## src/rtl/cpu_types_pkg.sv

```systemverilog
// Shared CPU-side types for the memory subsystem.
//   ramstate_t  : status reported by the RAM model each cycle
//   arbstate_t  : memory_arbiter grant state
package cpu_types_pkg;

    typedef enum logic [1:0] {
        FREE   = 2'b00,
        BUSY   = 2'b01,
        ACCESS = 2'b10,
        ERROR  = 2'b11
    } ramstate_t;

    typedef enum logic [1:0] {
        IDLE  = 2'b00,
        D_GNT = 2'b01,
        I_GNT = 2'b10
    } arbstate_t;

endpackage

```

## src/rtl/arb_timeout_ctr.sv

```systemverilog
// Loadable saturating up-counter used for the grant timeout and the
// instruction starvation count.
// Ports: CLK, RST (async, active-high), load/load_val (synchronous load,
// wins over inc), inc (count up, holds at MAX), cnt (current value).
module arb_timeout_ctr #(
    parameter int unsigned W   = 8,
    parameter int unsigned MAX = 255
) (
    input  logic         CLK,
    input  logic         RST,
    input  logic         load,
    input  logic [W-1:0] load_val,
    input  logic         inc,
    output logic [W-1:0] cnt
);
    localparam logic [W-1:0] MAX_V = W'(MAX);

    always_ff @(posedge CLK or posedge RST) begin
        if (RST) begin
            cnt <= '0;
        end else if (load) begin
            cnt <= load_val;
        end else if (inc && (cnt != MAX_V)) begin
            cnt <= cnt + 1'b1;
        end
    end

endmodule

```

## src/rtl/memory_arbiter.sv

```systemverilog
// Shares the single RAM port between instruction fetch (i*) and data (d*).
// Data has priority; after STARVE_LIM consecutive data grants with an
// instruction fetch waiting, the fetch is granted next. A grant ends on
// ACCESS (completion), ERROR or TIMEOUT cycles without ACCESS (abort with a
// one-cycle arb_err, requester keeps waiting), or when the owner drops its
// request. Every grant returns through IDLE.
// Ports: CLK/RST (async active-high); iREN/iaddr/iwait/iload instruction side;
// dREN/dWEN/daddr/dstore/dwait/dload data side; ramREN/ramWEN/ramaddr/
// ramstore/ramload/ramstate RAM side; arb_err abort pulse.
// Build option ARB_STATS_EN: adds igrant_cnt, dgrant_cnt, stall_cnt outputs.
module memory_arbiter
    import cpu_types_pkg::*;
#(
    parameter int unsigned ADDR_W     = 32,
    parameter int unsigned DATA_W     = 32,
    parameter int unsigned STARVE_LIM = 4,
    parameter int unsigned TIMEOUT    = 255
) (
    input  logic              CLK,
    input  logic              RST,
    input  logic              iREN,
    input  logic [ADDR_W-1:0] iaddr,
    output logic              iwait,
    output logic [DATA_W-1:0] iload,
    input  logic              dREN,
    input  logic              dWEN,
    input  logic [ADDR_W-1:0] daddr,
    input  logic [DATA_W-1:0] dstore,
    output logic              dwait,
    output logic [DATA_W-1:0] dload,
    output logic              ramREN,
    output logic              ramWEN,
    output logic [ADDR_W-1:0] ramaddr,
    output logic [DATA_W-1:0] ramstore,
    input  logic [DATA_W-1:0] ramload,
    input  ramstate_t         ramstate,
    output logic              arb_err
`ifdef ARB_STATS_EN
    ,
    output logic [31:0]       igrant_cnt,
    output logic [31:0]       dgrant_cnt,
    output logic [31:0]       stall_cnt
`endif
);
    arbstate_t  state, next_state;
    logic [3:0] starve_cnt;
    logic [7:0] tmo_cnt;
    logic       d_req, i_force, owner_req, done, fail;
    logic       starve_clr, starve_inc;

    assign d_req     = dREN | dWEN;
    assign i_force   = iREN && (starve_cnt == 4'(STARVE_LIM));
    assign owner_req = (state == D_GNT) ? d_req : iREN;
    assign done      = (state != IDLE) && owner_req && (ramstate == ACCESS);
    // Abort on ERROR, or on the grant cycle that would bring tmo_cnt to TIMEOUT.
    assign fail      = (state != IDLE) && owner_req &&
                       ((ramstate == ERROR) ||
                        ((ramstate != ACCESS) && (tmo_cnt == 8'(TIMEOUT - 1))));

    always_comb begin
        next_state = state;
        case (state)
            IDLE: begin
                if (d_req && !i_force) next_state = D_GNT;
                else if (iREN)         next_state = I_GNT;
            end
            default: begin
                if (!owner_req || done || fail) next_state = IDLE;
            end
        endcase
    end

    // Strobes follow the owner's live request so a dropped request
    // releases the RAM in the same cycle.
    always_comb begin
        ramREN   = 1'b0;
        ramWEN   = 1'b0;
        ramaddr  = '0;
        ramstore = '0;
        iwait    = iREN;
        dwait    = d_req;
        iload    = '0;
        dload    = '0;
        case (state)
            D_GNT: begin
                ramWEN   = dWEN;
                ramREN   = dREN & ~dWEN;
                ramaddr  = daddr;
                ramstore = dstore;
                iwait    = 1'b1;
                dwait    = ~done;
                if (done) dload = ramload;
            end
            I_GNT: begin
                ramREN  = iREN;
                ramaddr = iaddr;
                dwait   = 1'b1;
                iwait   = ~done;
                if (done) iload = ramload;
            end
            default: ;
        endcase
    end

    always_ff @(posedge CLK or posedge RST) begin
        if (RST) begin
            state   <= IDLE;
            arb_err <= 1'b0;
        end else begin
            state   <= next_state;
            arb_err <= fail;
        end
    end

    assign starve_clr = (state == IDLE) && (!iREN || (next_state == I_GNT));
    assign starve_inc = (state == IDLE) && (next_state == D_GNT) && iREN;

    arb_timeout_ctr #(.W(4), .MAX(STARVE_LIM)) u_starve (
        .CLK      (CLK),
        .RST      (RST),
        .load     (starve_clr),
        .load_val ('0),
        .inc      (starve_inc),
        .cnt      (starve_cnt)
    );

    // Held at zero through IDLE, so each grant starts counting from zero.
    arb_timeout_ctr #(.W(8), .MAX(TIMEOUT)) u_tmo (
        .CLK      (CLK),
        .RST      (RST),
        .load     (state == IDLE),
        .load_val ('0),
        .inc      ((state != IDLE) && (ramstate != ACCESS)),
        .cnt      (tmo_cnt)
    );

`ifdef ARB_STATS_EN
    always_ff @(posedge CLK or posedge RST) begin
        if (RST) begin
            igrant_cnt <= '0;
            dgrant_cnt <= '0;
            stall_cnt  <= '0;
        end else begin
            if (done && (state == I_GNT)) igrant_cnt <= igrant_cnt + 32'd1;
            if (done && (state == D_GNT)) dgrant_cnt <= dgrant_cnt + 32'd1;
            if ((iwait && iREN) || (dwait && d_req)) stall_cnt <= stall_cnt + 32'd1;
        end
    end
`endif

endmodule

```

## config.mk

```make
export PLATFORM = ihp-sg13g2
export DESIGN_NAME = memory_arbiter
export DESIGN_NICKNAME = d
export VERILOG_FILES = /design/src/rtl/cpu_types_pkg.sv /design/src/rtl/arb_timeout_ctr.sv /design/src/rtl/memory_arbiter.sv
export SDC_FILE = /design/constraint.sdc
export NUM_CORES = 1
export LEC_CHECK = 0
export BUFFER_PORTS_ARGS = -buffer_cell sg13g2_buf_2
export CORE_MARGIN = 35
export CORE_UTILIZATION = 38
export CTS_BUF_LIST = sg13g2_buf_4 sg13g2_buf_8 sg13g2_buf_16
export DETAILED_ROUTE_END_ITERATION = 8
export PLACE_DENSITY = 0.87
export SLEW_MARGIN = 20
export SYNTH_ARGS = -nofsm -noshare
export SYNTH_HDL_FRONTEND = slang
export SYNTH_SLANG_ARGS = --single-unit
```

## constraint.sdc

```tcl
create_clock -name CLK -period 1.7 [get_ports CLK]
set_input_delay 0.17 -clock CLK [delete_from_list [all_inputs] [get_ports CLK]]
set_output_delay 0.17 -clock CLK [all_outputs]
set_load 0.03 [all_outputs]
```

# After elaboration in Yosys (flattened, before gate mapping)
# Index checks and enable logic that the tools add are counted.
[totals]
ff_bits = 15
input_bits = 135
elab_cells = 62
[op_classes]
add_sub_neg = 2
eq_ne = 11
muxes = 18
bitwise = 4
n_reduce_logical = 23
[ops]
columns = ["operator", "n"]
rows = [
  ["$mux 32", 4],
  ["$pmux 32 s2", 1],
  ["$mux 8", 2],
  ["$logic_and 1x1->1", 12],
  ["$add 8x1->8 const B", 1],
  ["$eq 2x2->1 const B", 4],
  ["$eq 8x8->1 const B", 1],
  ["$mux 2", 4],
  ["$mux 4", 2],
  ["$ne 8x8->1 const B", 1],
  ["$pmux 1 s2", 3],
  ["$reduce_bool 2->1", 3],
  ["$add 4x1->4 const B", 1],
  ["$eq 2x1->1 const B", 2],
  ["$eq 4x3->1 const B", 1],
  ["$logic_or 1x1->1", 4],
  ["$ne 4x3->1 const B", 1],
  ["$logic_not 1->1", 3],
  ["$logic_not 2->1", 1],
  ["$mux 1", 2],
  ["$ne 2x2->1 const B", 1],
  ["$not 1->1", 2],
  ["$and 1x1->1", 1],
  ["$or 1x1->1", 1],
]

# Logic depth before layout (Yosys ltp)
# Gate-level depths: netlist of run 1.
[logic_depth]
word_depth = 14
ltp_mapped = 6

# By module
# From an unflattened synthesis of run 1, not the netlist that was laid out.
[unflattened]
cells_unflattened = 313
area_unflattened_um2 = 3549.5
[modules_own_cells]
columns = ["mod", "n_inst", "cells_each", "area_per_inst_um2", "seq_area_each_um2"]
rows = [
  ["memory_arbiter", 1, 226, 2263.2, 147.0],
  ["arb_timeout_ctr at u_tmo", 1, 63, 907.1, 391.9],
  ["arb_timeout_ctr at u_starve", 1, 24, 379.2, 196.0],
]

# Worst setup path before layout of run 1
# No wires, ideal clock.
[synth_timing]
path_type = "input -> output"
start = "input ramstate[0]"
end = "output iload[22]"
arrival_time_ns = 0.873
required_time_ns = 1.530
slack_ns = 0.657
path_stages = 5
n_path_buf = 2
path_cell_list = "nand2b_2 > buf_8 > nor3_2 > buf_8 > and2_1"
[synth_via]
elab_chain_cells = 4
[synth_lines]
columns = ["item", "line", "text"]
rows = [
  ["start, declared", "memory_arbiter.sv:36", "input ramstate_t ramstate,"],
  ["$eq 2x2->1", "memory_arbiter.sv:54", "assign done = (state != IDLE) && owner_req && (ramstate == ACCESS);"],
  ["$logic_and 1x1->1", "memory_arbiter.sv:54", ""],
  ["$mux 32", "memory_arbiter.sv:99", "if (done) iload = ramload;"],
  ["$mux 32", "memory_arbiter.sv:84", "case (state)"],
  ["end, declared", "memory_arbiter.sv:24", "output logic [DATA_W-1:0] iload,"],
]
# No other way between the ends.

# Final worst setup path of run 1
[layout_timing]
start = "register state[1]"
end = "output iload[17]"
[layout_via]
elab_chain_cells = 6
elab_cells_between_ends = 8
[layout_lines]
columns = ["item", "line", "text"]
rows = [
  ["start, declared", "memory_arbiter.sv:45", "arbstate_t state, next_state;"],
  ["start signal, assigned", "memory_arbiter.sv:110", "state <= next_state;"],
  ["$eq 2x1->1", "memory_arbiter.sv:53", "assign owner_req = (state == D_GNT) ? d_req : iREN;"],
  ["$mux 1", "memory_arbiter.sv:53", ""],
  ["$logic_and 1x1->1 (2 in series)", "memory_arbiter.sv:54", ""],
  ["$mux 32", "memory_arbiter.sv:99", ""],
  ["$mux 32 *", "memory_arbiter.sv:84", ""],
]
# Every way passes the cells marked *; elsewhere a longest branch is shown, timed or not.

==> flow_summary.ini, run 1 <==
[run_status]
status = completed

[routing]
drt_iter0_markers = 320
drt-wirelength-per-cell_um = 36.4
drc_errors = 0
totalWireLength_um = 20700
vias_per_cell = 5.40
vias = 3070
drt-pass1-iter-count = 4
ant_nets = 0

[grt]
grt_util_all_layers_pct = 9.89
grt_pass1_vias = 2794
antenna_found_initial = 0
grt_overflow = 0
grt_pass1_wl_um = 26500
grt_max_degree = 9

[timing]
relSlewSlack_pct = 89.3
tns_ns = 0
skew_ns = 0.00397
min_period_ns = 1.49
drv_slew = 0
layout_setup_ws_ns = 0.209
finalSetupViolCount = 0
max_freq_ghz = 0.671
rsz0062_at_grt = no
drv_fanout = 0
worst_slew_pin_slew_ns = 0.268
hold_viol = 0
fin_crit_sh_pct = 87.7

[layout]
fin_nets = 705
drive_gt1_share_pct = 49.4
mostFrequentLayoutCell = buf_2
final_cell_mix = 269 x buf_2, 100 x and2_1, 39 x inv_1, 32 x a22oi_1, 29 x buf_1
diodes = 0
areaGrowthSynthToFinish_pct = 75.5
nFillCells = 427

[synth]
syn-instance-count = 285
ys.warnings.count = 1
seq_area_frac_synth_pct = 22.5
yosysUniqueCellTypes = 26
synth.net_count = 420
synth_area_per_cell_um2 = 11.4
yosys_register_bits = 15
netlist_area_um2 = 3260

[critical_path]
crit_required_ns = 1.53
crit_arrival_ns = 1.32
r2r_cells = 5
path_max_fanout = 8
critPathKind = reg -> out
end_kind = primary output
start_kind = flip-flop

[floorplan]
rows = 23
die_w_um = 163
dieArea_um2 = 26400
initial_core_util_pct = 40.7
ioPinCount = 268
die_y_um = 163
taps = 0
core-area_um2 = 8010

[clock_network]
cts_setup_buffers = 0
cts.clk_slew.worst_paths_ns = 0.04
cts_buffers = 5
cts_resized = 0
postCtsHoldBufs = 0
clk_latency_ns = 0.18
ctsRootBufferMaster = buf_4
cts_tree = done
htree_levels = 2
clock_path_buffers = 2
cts.sinks = 15

[place]
place_ws_ns = 0.413
dp_hpwl_um = 19000
gp_congestion = 0.674
port_buffers = 267

[flow_run]
cap_violations = 0

[pwr]
p_per_area_nw_per_um2 = 279
ir_drop_uv = 2790
power.leakage_nw = 186

[min_path]
hold_depth = 3
hp-class = in -> reg
[cell usage after synthesis]
library cell	instances	share of area (%)
nand4_1	3	1.0
nor2b_1	6	1.7
nand3_1	2	0.56
or2_1	4	1.1
nand3b_1	3	1.2
nand2_1	6	1.3
nand2b_2	1	0.45
and2_1	100	28
nand2_2	1	0.33
buf_2	4	1.1
and4_2	1	0.50
nor2_2	1	0.33
inv_1	38	6.3
nor3_2	2	1.0
and3_1	3	1.2
nor3_1	5	1.4
buf_8	8	5.8
mux2_1	1	0.56
buf_1	9	2.0
a21oi_1	9	2.5
nand2b_1	5	1.4
o21ai_1	14	3.9
dfrbpq_1	15	23
nor2_1	9	2.0
a22oi_1	32	11
a221oi_1	3	1.3
[path summary, 6_finish.rpt]
kind / startpoint / end / slack, ns
max in group asynchronous: RST / state[1]$_DFF_PP0_ / 1.19
hold reg to reg: u_tmo.cnt[6]$_DFFE_PP0P_ / u_tmo.cnt[6]$_DFFE_PP0P_ / 0.31
min in group asynchronous: RST / u_starve.cnt[3]$_DFFE_PP0P_ / 0.23
hold / removal: iREN / state[1]$_DFF_PP0_ / 0.21
setup / recovery: state[1]$_DFF_PP0_ / iload[17] / 0.21
setup reg to reg: state[0]$_DFF_PP0_ / u_starve.cnt[2]$_DFFE_PP0P_ / 0.70
[sequential cells by signal (all words and copies together), names as in the netlist]
register and flops:
u_tmo.cnt 8, u_starve.cnt 4, state 2, arb_err 1
[critical path, stage by stage, from the launching register on]
cell      delay (ns)
dfrbpq_1        0.26
nand2_2         0.12
nor3_2          0.17
buf_1           0.18
buf_1           0.16
and2_1          0.12
buf_2           0.13
[cells by family (layout without fill, tap and decap cells)]
group                  after synthesis  count (layout)  synth area share [%]
AND/OR/NAND/NOR                    152             152                  43.3
buffers and inverters               59             343                  15.3
AO/OA/AOI/OAI                       58              58                  18.4
flip-flops                          15              15                  22.5
multiplexers                         1               1                 0.557
[per-layer routing]
layer	vias up	global-route usage (%)	wire length (um)
Metal5	-	0	18
Metal2	1435	22.6	9850
Metal3	126	17.4	10300
Metal1	1502	-	-
Metal4	7	0	554
[report_power, final]
group / internal [mW] / switching [mW] / total (mW)
clock: 0.109 / 0.0814 / 0.191
sequential: 0.530 / 0.0353 / 0.565
combinational: 0.325 / 0.517 / 0.841
[metrics by stage]
stage / instance area (um2) / utilization [%] / power (mW) / std cells / hold WS, ns
4_1_cts: 5720 / 71.4 / 1.60 / 569 / 0.210
3_5_place_dp: 5640 / 70.4 / 1.41 / 563 / 0.299
3_3_place_gp: 5640 / 70.4 / 1.39 / 563 / 0.279
6_report: 5720 / 71.4 / 1.60 / 569 / 0.211
2_1_floorplan: 3260 / - / 1.04 / 285 / 0.266
5_1_grt: 5720 / 71.4 / 1.67 / 569 / 0.217
[cell type report]
| class | instances | area (um2) | share of cell area (%) |
|---|---|---|---|
| repair buffers | 299 | 2670 | 46.7 |
| multi-input cells | 211 | 2030 | 35.4 |
| flip-flops and latches | 15 | 735 | 12.8 |
| inverters | 38 | 207 | 3.61 |
| clock buffers | 5 | 72.6 | 1.27 |
| clock inverters | 1 | 5.44 | 0.0951 |
(Power assumes the default switching activity.)
==> inputs of run 2 (changes only) <==
- CORE_UTILIZATION: 38 -> 40
- PLACE_DENSITY: 0.87 -> 0.88
- SYNTH_HIERARCHICAL: not set -> 1
==> run 2 against run 1 <==
Largest cell class unchanged; flip-flop and latch count did not move; sequential power is 48% higher; clock power about the same; worst setup slack gained 0.00095 ns; maximum frequency hardly changed; sequential share of layout area shrank 0.63 points; core utilization down 0.89 points; routed wire length is 3.6% higher; clock skew rose by 0.0018 ns; via count increased by 5.9%; final cell count grew 6.3%.
==> flow_summary.ini, run 2 <==
[layout]
mostFrequentLayoutCell = buf_2
final_util_pct = 70.5
layout.cells.non_filler = 605
final_cell_mix = 268 x buf_2, 99 x and2_1, 47 x inv_1, 35 x a22oi_1, 28 x buf_1
areaGrowthSynthToFinish_pct = 69.5
drive_gt1_share_pct = 46.3
top_register = u_tmo/cnt
fin_area_um2 = 6020
fin_nets = 741
diodes = 0
reg_top3 = u_tmo/cnt (8), u_starve/cnt (4), state (2)
nFillCells = 499
largest_reg_flops = 8

[synth]
seq_area_frac_synth_pct = 20.7
synthTopCellsByCount = 99 x and2_1, 46 x inv_1, 35 x a22oi_1
syn-instance-count = 313
yosys_register_bits = 15
yosys-top-cells-area = and2_1 25%, dfrbpq_1 21%, a22oi_1 11%
netlist_area_um2 = 3550
synth_area_per_cell_um2 = 11.3
synth_top_area_share_pct = 25.3
ys.warnings.count = 5
yosysUniqueCellTypes = 28
yosysMostFrequentCell = and2_1
synth_top_area_cell = and2_1
synth_flop_cell = dfrbpq_1

[clock_network]
cts_resized = 0
htree_levels = 2
clk_latency_ns = 0.19
cts_buffers = 5
clock_path_buffers = 2
postCtsHoldBufs = 0
cts.sinks = 15
cts.clk_slew.worst_paths_ns = 0.03
cts_setup_buffers = 0
ctsRootBufferMaster = buf_4
cts_tree = done

[critical_path]
crit_top_cell = buf_1
path_max_fanout = 8
critical_path_buf_inv_count = 3
crit_slowest_cell = dfrbpq_1
crit_required_ns = 1.53
start_kind = flip-flop
critPathTopFamily = simple AND/OR/NAND/NOR gates
crit_arrival_ns = 1.32
max_stage_delay_ns = 0.25
end_kind = primary output
crit_chain = nand2_2 > nor3_2 > buf_1 > buf_1 > and2_1 > buf_2
critPathKind = reg -> out

[timing]
tns_ns = 0
finalSetupViolCount = 0
relSlewSlack_pct = 87.6
rsz0062_at_grt = no
drv_slew = 0
worst_slew_pin_slew_ns = 0.311
fin_crit_sh_pct = 87.7
max_freq_ghz = 0.671
hold_viol = 0
drv_fanout = 0
hold_ws_ns = 0.232
skew_ns = 0.00582
min_period_ns = 1.49

[pwr]
power.leakage_nw = 191
p_per_area_nw_per_um2 = 526
ir_drop_uv = 7980

[grt]
grt_overflow = 0
grt_max_degree = 9
grt_pass1_wl_um = 27600
antenna_found_initial = 0
grt_util_all_layers_pct = 10.1
grt_pass1_vias = 2913

[floorplan]
ioPinCount = 268
dieArea_um2 = 27000
die_y_um = 164
taps = 0
initial_core_util_pct = 41.6
die_w_um = 164
rows = 24
core-area_um2 = 8530

[place]
gp_congestion = 0.723
placed_cell_area_um2 = 5940
dp_hpwl_um = 19800
placed_cells = 599
port_buffers = 267

[routing]
drc_errors = 0
ant_nets = 0
vias_per_cell = 5.37
drt-wirelength-per-cell_um = 35.5
drt-pass1-iter-count = 4
vias = 3251
drt_iter0_markers = 231
totalWireLength_um = 21500

[run_status]
status = completed

[min_path]
hp-class = in -> reg

[flow_run]
cap_violations = 0
-- run 2: cell types whose count changed in the layout (fill, tap and decap cells not counted), moves of 3 or more --
cell and change:
or2_1 +3, nor3_1 -5, nand4_1 +3, nand2_1 +5
xor2_1 +3, a22oi_1 +3, o21ai_1 +3, inv_1 +8
nand3_1 +4, nor4_1 +3, tielo +12
-- run 2: kinds of logic after synthesis --
family | after synthesis | synth area share [%]
AOI/OAI and AO/OA | 63 | 18.5
DFF | 15 | 20.7
and+or+nand+nor | 164 | 43.2
xor gates and xnor gates | 3 | 1.23
buffers and inverters | 67 | 16.2
other | 1 | 0.204
-- run 2: through the flow --
step / power (mW) / worst slack (ns)
floorplan: 2.24 / 0.607
global placement: 2.90 / 0.434
detailed placement: 2.96 / 0.379
CTS: 3.17 / 0.199
global route: 3.35 / 0.0910
finish: 3.17 / 0.210
-- run 2: layout make-up --
cell class	instances	area, um2	share of cell area [%]
multi-input cells	230	2240	37.1
clock buffers	5	72.6	1.21
tie cells	12	87.1	1.45
inverters	46	250	4.16
repair buffers	296	2630	43.8
flip-flops and latches	15	735	12.2
clock inverters	1	5.44	0.0904
-- run 2: worst register-to-register path, stage delays in order, from the launching register on --
cell      delay, ns
dfrbpq_1       0.25
or2_1          0.13
and2_1         0.17
nand3_1        0.27
or2_1          0.17
a221oi_1       0.12
-- run 2: final timing paths --
| check | to | slack, ns | depth (start not counted) | startpoint |
|---|---|---|---|---|
| setup / recovery | iload[20] | 0.21 | 6 | state[1]$_DFF_PP0_ |
| hold / removal | state[1]$_DFF_PP0_ | 0.23 | 3 | iREN |
| setup reg to reg | u_tmo/cnt[4]$_DFFE_PP0P_ | 0.46 | 5 | state[1]$_DFF_PP0_ |
| hold reg to reg | state[0]$_DFF_PP0_ | 0.37 | 2 | state[0]$_DFF_PP0_ |
| max in group asynchronous | u_tmo/cnt[6]$_DFFE_PP0P_ | 1.27 | 2 | RST |
| min in group asynchronous | arb_err$_DFF_PP0_ | 0.26 | 2 | RST |
-- run 2: where the power goes --
part	internal (mW)	switching [mW]	total, mW
sequential	0.699	0.139	0.838
combinational	0.787	1.35	2.14
clock	0.109	0.0847	0.194
-- run 2: per-layer routing --
metal | vias to the layer above | global-route usage, % | wire (um)
Metal4 | 0 | 0.0502 | 875
Metal2 | 1510 | 24.4 | 10300
Metal1 | 1607 | - | -
Metal5 | - | 0 | 0
Metal3 | 134 | 16.7 | 10200
==> inputs of run 3 (changes only) <==
- CELL_PAD_IN_SITES_DETAIL_PLACEMENT: not set -> 2
- CELL_PAD_IN_SITES_GLOBAL_PLACEMENT: not set -> 2
- CORE_UTILIZATION: 40 -> 18
- PLACE_DENSITY: 0.88 -> 0.86
==> run 3 against run 2 <==
Via count decreased by 1.3%; non-clock buffer count increased by 13; maximum frequency decreased by 6.6%; clock skew decreased by 0.0037 ns; design area increased by 2.4%; global-route usage decreased by 3.2 points; register-to-register slack got worse by 0.08 ns; critical path type unchanged; largest power group unchanged; highest routed layer unchanged.
==> flow_summary.ini, run 3 (synthesis gave the netlist of run 2 again) <==
[routing]
dr_wl_metal3_um = 11000
drt_iter0_markers = 177
vias_per_cell = 5.19
wirelength_metal2_um = 13000
drt-pass1-iter-count = 4
vias = 3208
drc_errors = 0
wl_metal4_um = 494
ant_nets = 0
drt-wirelength-per-cell_um = 39.6
totalWireLength_um = 24500

[pwr]
clkPwrFrac_pct = 9.6
switchingPower_mw = 1.64
seqPwrFrac_pct = 25.3
finalPower_mw = 3.35
internal_power_mw = 1.71
p_per_area_nw_per_um2 = 543
power.leakage_nw = 814
swShare_pct = 48.9
p_comb_share_pct = 65.1
ir_drop_uv = 7140

[layout]
final_util_pct = 32.3
largest_reg_flops = 8
top_register = u_tmo/cnt
drive_gt1_share_pct = 45.5
mostFrequentLayoutCell = buf_2
fin_area_um2 = 6160
reg_top3 = u_tmo/cnt (8), u_starve/cnt (4), state (2)
diodes = 0
layout.cells.non_filler = 618
areaGrowthSynthToFinish_pct = 73.5
fin_nets = 754
final_cell_mix = 269 x buf_2, 99 x and2_1, 47 x inv_1, 40 x buf_1, 35 x a22oi_1

[timing]
relSlewSlack_pct = 86.4
tns_ns = 0
fin_crit_sh_pct = 93.9
max_freq_ghz = 0.627
worst_slew_pin_slew_ns = 0.342
layout_setup_ws_ns = 0.104
skew_ns = 0.00212
hold_ws_ns = 0.269
drv_slew = 0
hold_viol = 0
min_period_ns = 1.60
drv_fanout = 0
finalSetupViolCount = 0

[critical_path]
path_max_fanout = 8
crit_arrival_ns = 1.43
end_kind = primary output
start_kind = flip-flop
crit_required_ns = 1.53
critPathKind = reg -> out

[place]
placed_cell_area_um2 = 6010
gp_congestion = 0.666
port_buffers = 267
placed_cells = 609
dp_hpwl_um = 22400
place_ws_ns = 0.135

[grt]
grt_util_all_layers_pct = 6.87
grt_overflow = 0
grt_max_degree = 9
grt_pass1_vias = 3287
antenna_found_initial = 0
grt_pass1_wl_um = 31900

[floorplan]
die_y_um = 210
core-area_um2 = 19100
initial_core_util_pct = 18.6
dieArea_um2 = 44300
ioPinCount = 268
taps = 0
rows = 36
die_w_um = 210

[run_status]
status = completed

[clock_network]
cts_buffers = 5
clock_path_buffers = 2
cts_tree = done
ctsRootBufferMaster = buf_8
htree_levels = 2
clk_latency_ns = 0.14
cts.sinks = 15
cts.clk_slew.worst_paths_ns = 0.02
postCtsHoldBufs = 0

[flow_run]
cap_violations = 0

[min_path]
hp-class = in -> reg
-- run 3: cell type report --
class | instances | area [um2]
Multi-Input combinational cell | 230 | 2240
Clock inverter | 1 | 5.44
Fill cell | 1499 | 12900
Timing Repair Buffer | 309 | 2730
Sequential cell | 15 | 735
Tie cell | 12 | 87.1
Inverter | 46 | 250
Clock buffer | 5 | 118
-- run 3: critical path, cell delays in order (launching register included) --
cell and delay (ns):
dfrbpq_1 0.25, nand2_2 0.13, nor3_2 0.20, buf_2 0.13
buf_1 0.11, buf_2 0.14, buf_1 0.09, and2_1 0.10
buf_2 0.13
-- run 3: path summary, 6_finish.rpt --
| kind | from | to | slack (ns) | cells after the start |
|---|---|---|---|---|
| setup / recovery | state[1]$_DFF_PP0_ | iload[3] | 0.10 | 8 |
| hold / removal | iREN | state[1]$_DFF_PP0_ | 0.27 | 3 |
| setup reg to reg | state[1]$_DFF_PP0_ | u_tmo/cnt[6]$_DFFE_PP0P_ | 0.38 | 5 |
| hold reg to reg | state[0]$_DFF_PP0_ | state[0]$_DFF_PP0_ | 0.34 | 2 |
| max in group asynchronous | RST | u_tmo/cnt[4]$_DFFE_PP0P_ | 1.21 | 2 |
| min in group asynchronous | RST | arb_err$_DFF_PP0_ | 0.31 | 2 |
-- run 3: metal layers --
metal | global-route usage, % | up-vias | share of wire (%)
Metal5 | 0 | - | 0
Metal4 | 0 | 0 | 2.0
Metal3 | 11.2 | 48 | 45
Metal2 | 16.8 | 1526 | 53
Metal1 | - | 1634 | -
-- run 3: power groups by stage --
stage	Sequential (mW)	Clock (mW)	Combinational, mW
2_1_floorplan	0.806	0	1.43
3_3_place_gp	0.835	0	2.12
3_5_place_dp	0.846	0	2.18
4_1_cts	0.845	0.327	2.19
5_1_grt	0.862	0.341	2.34
6_report	0.846	0.322	2.18
-- run 3: timing repair --
| item | CTS | global route |
|---|---|---|
| endpoints found under the hold margin | 0 | 0 |
| resized for setup | 0 | 1 |
| setup endpoints to repair | 1 | 7 |
| setup buffers | 0 | 3 |
| pin swaps | 1 | 1 |
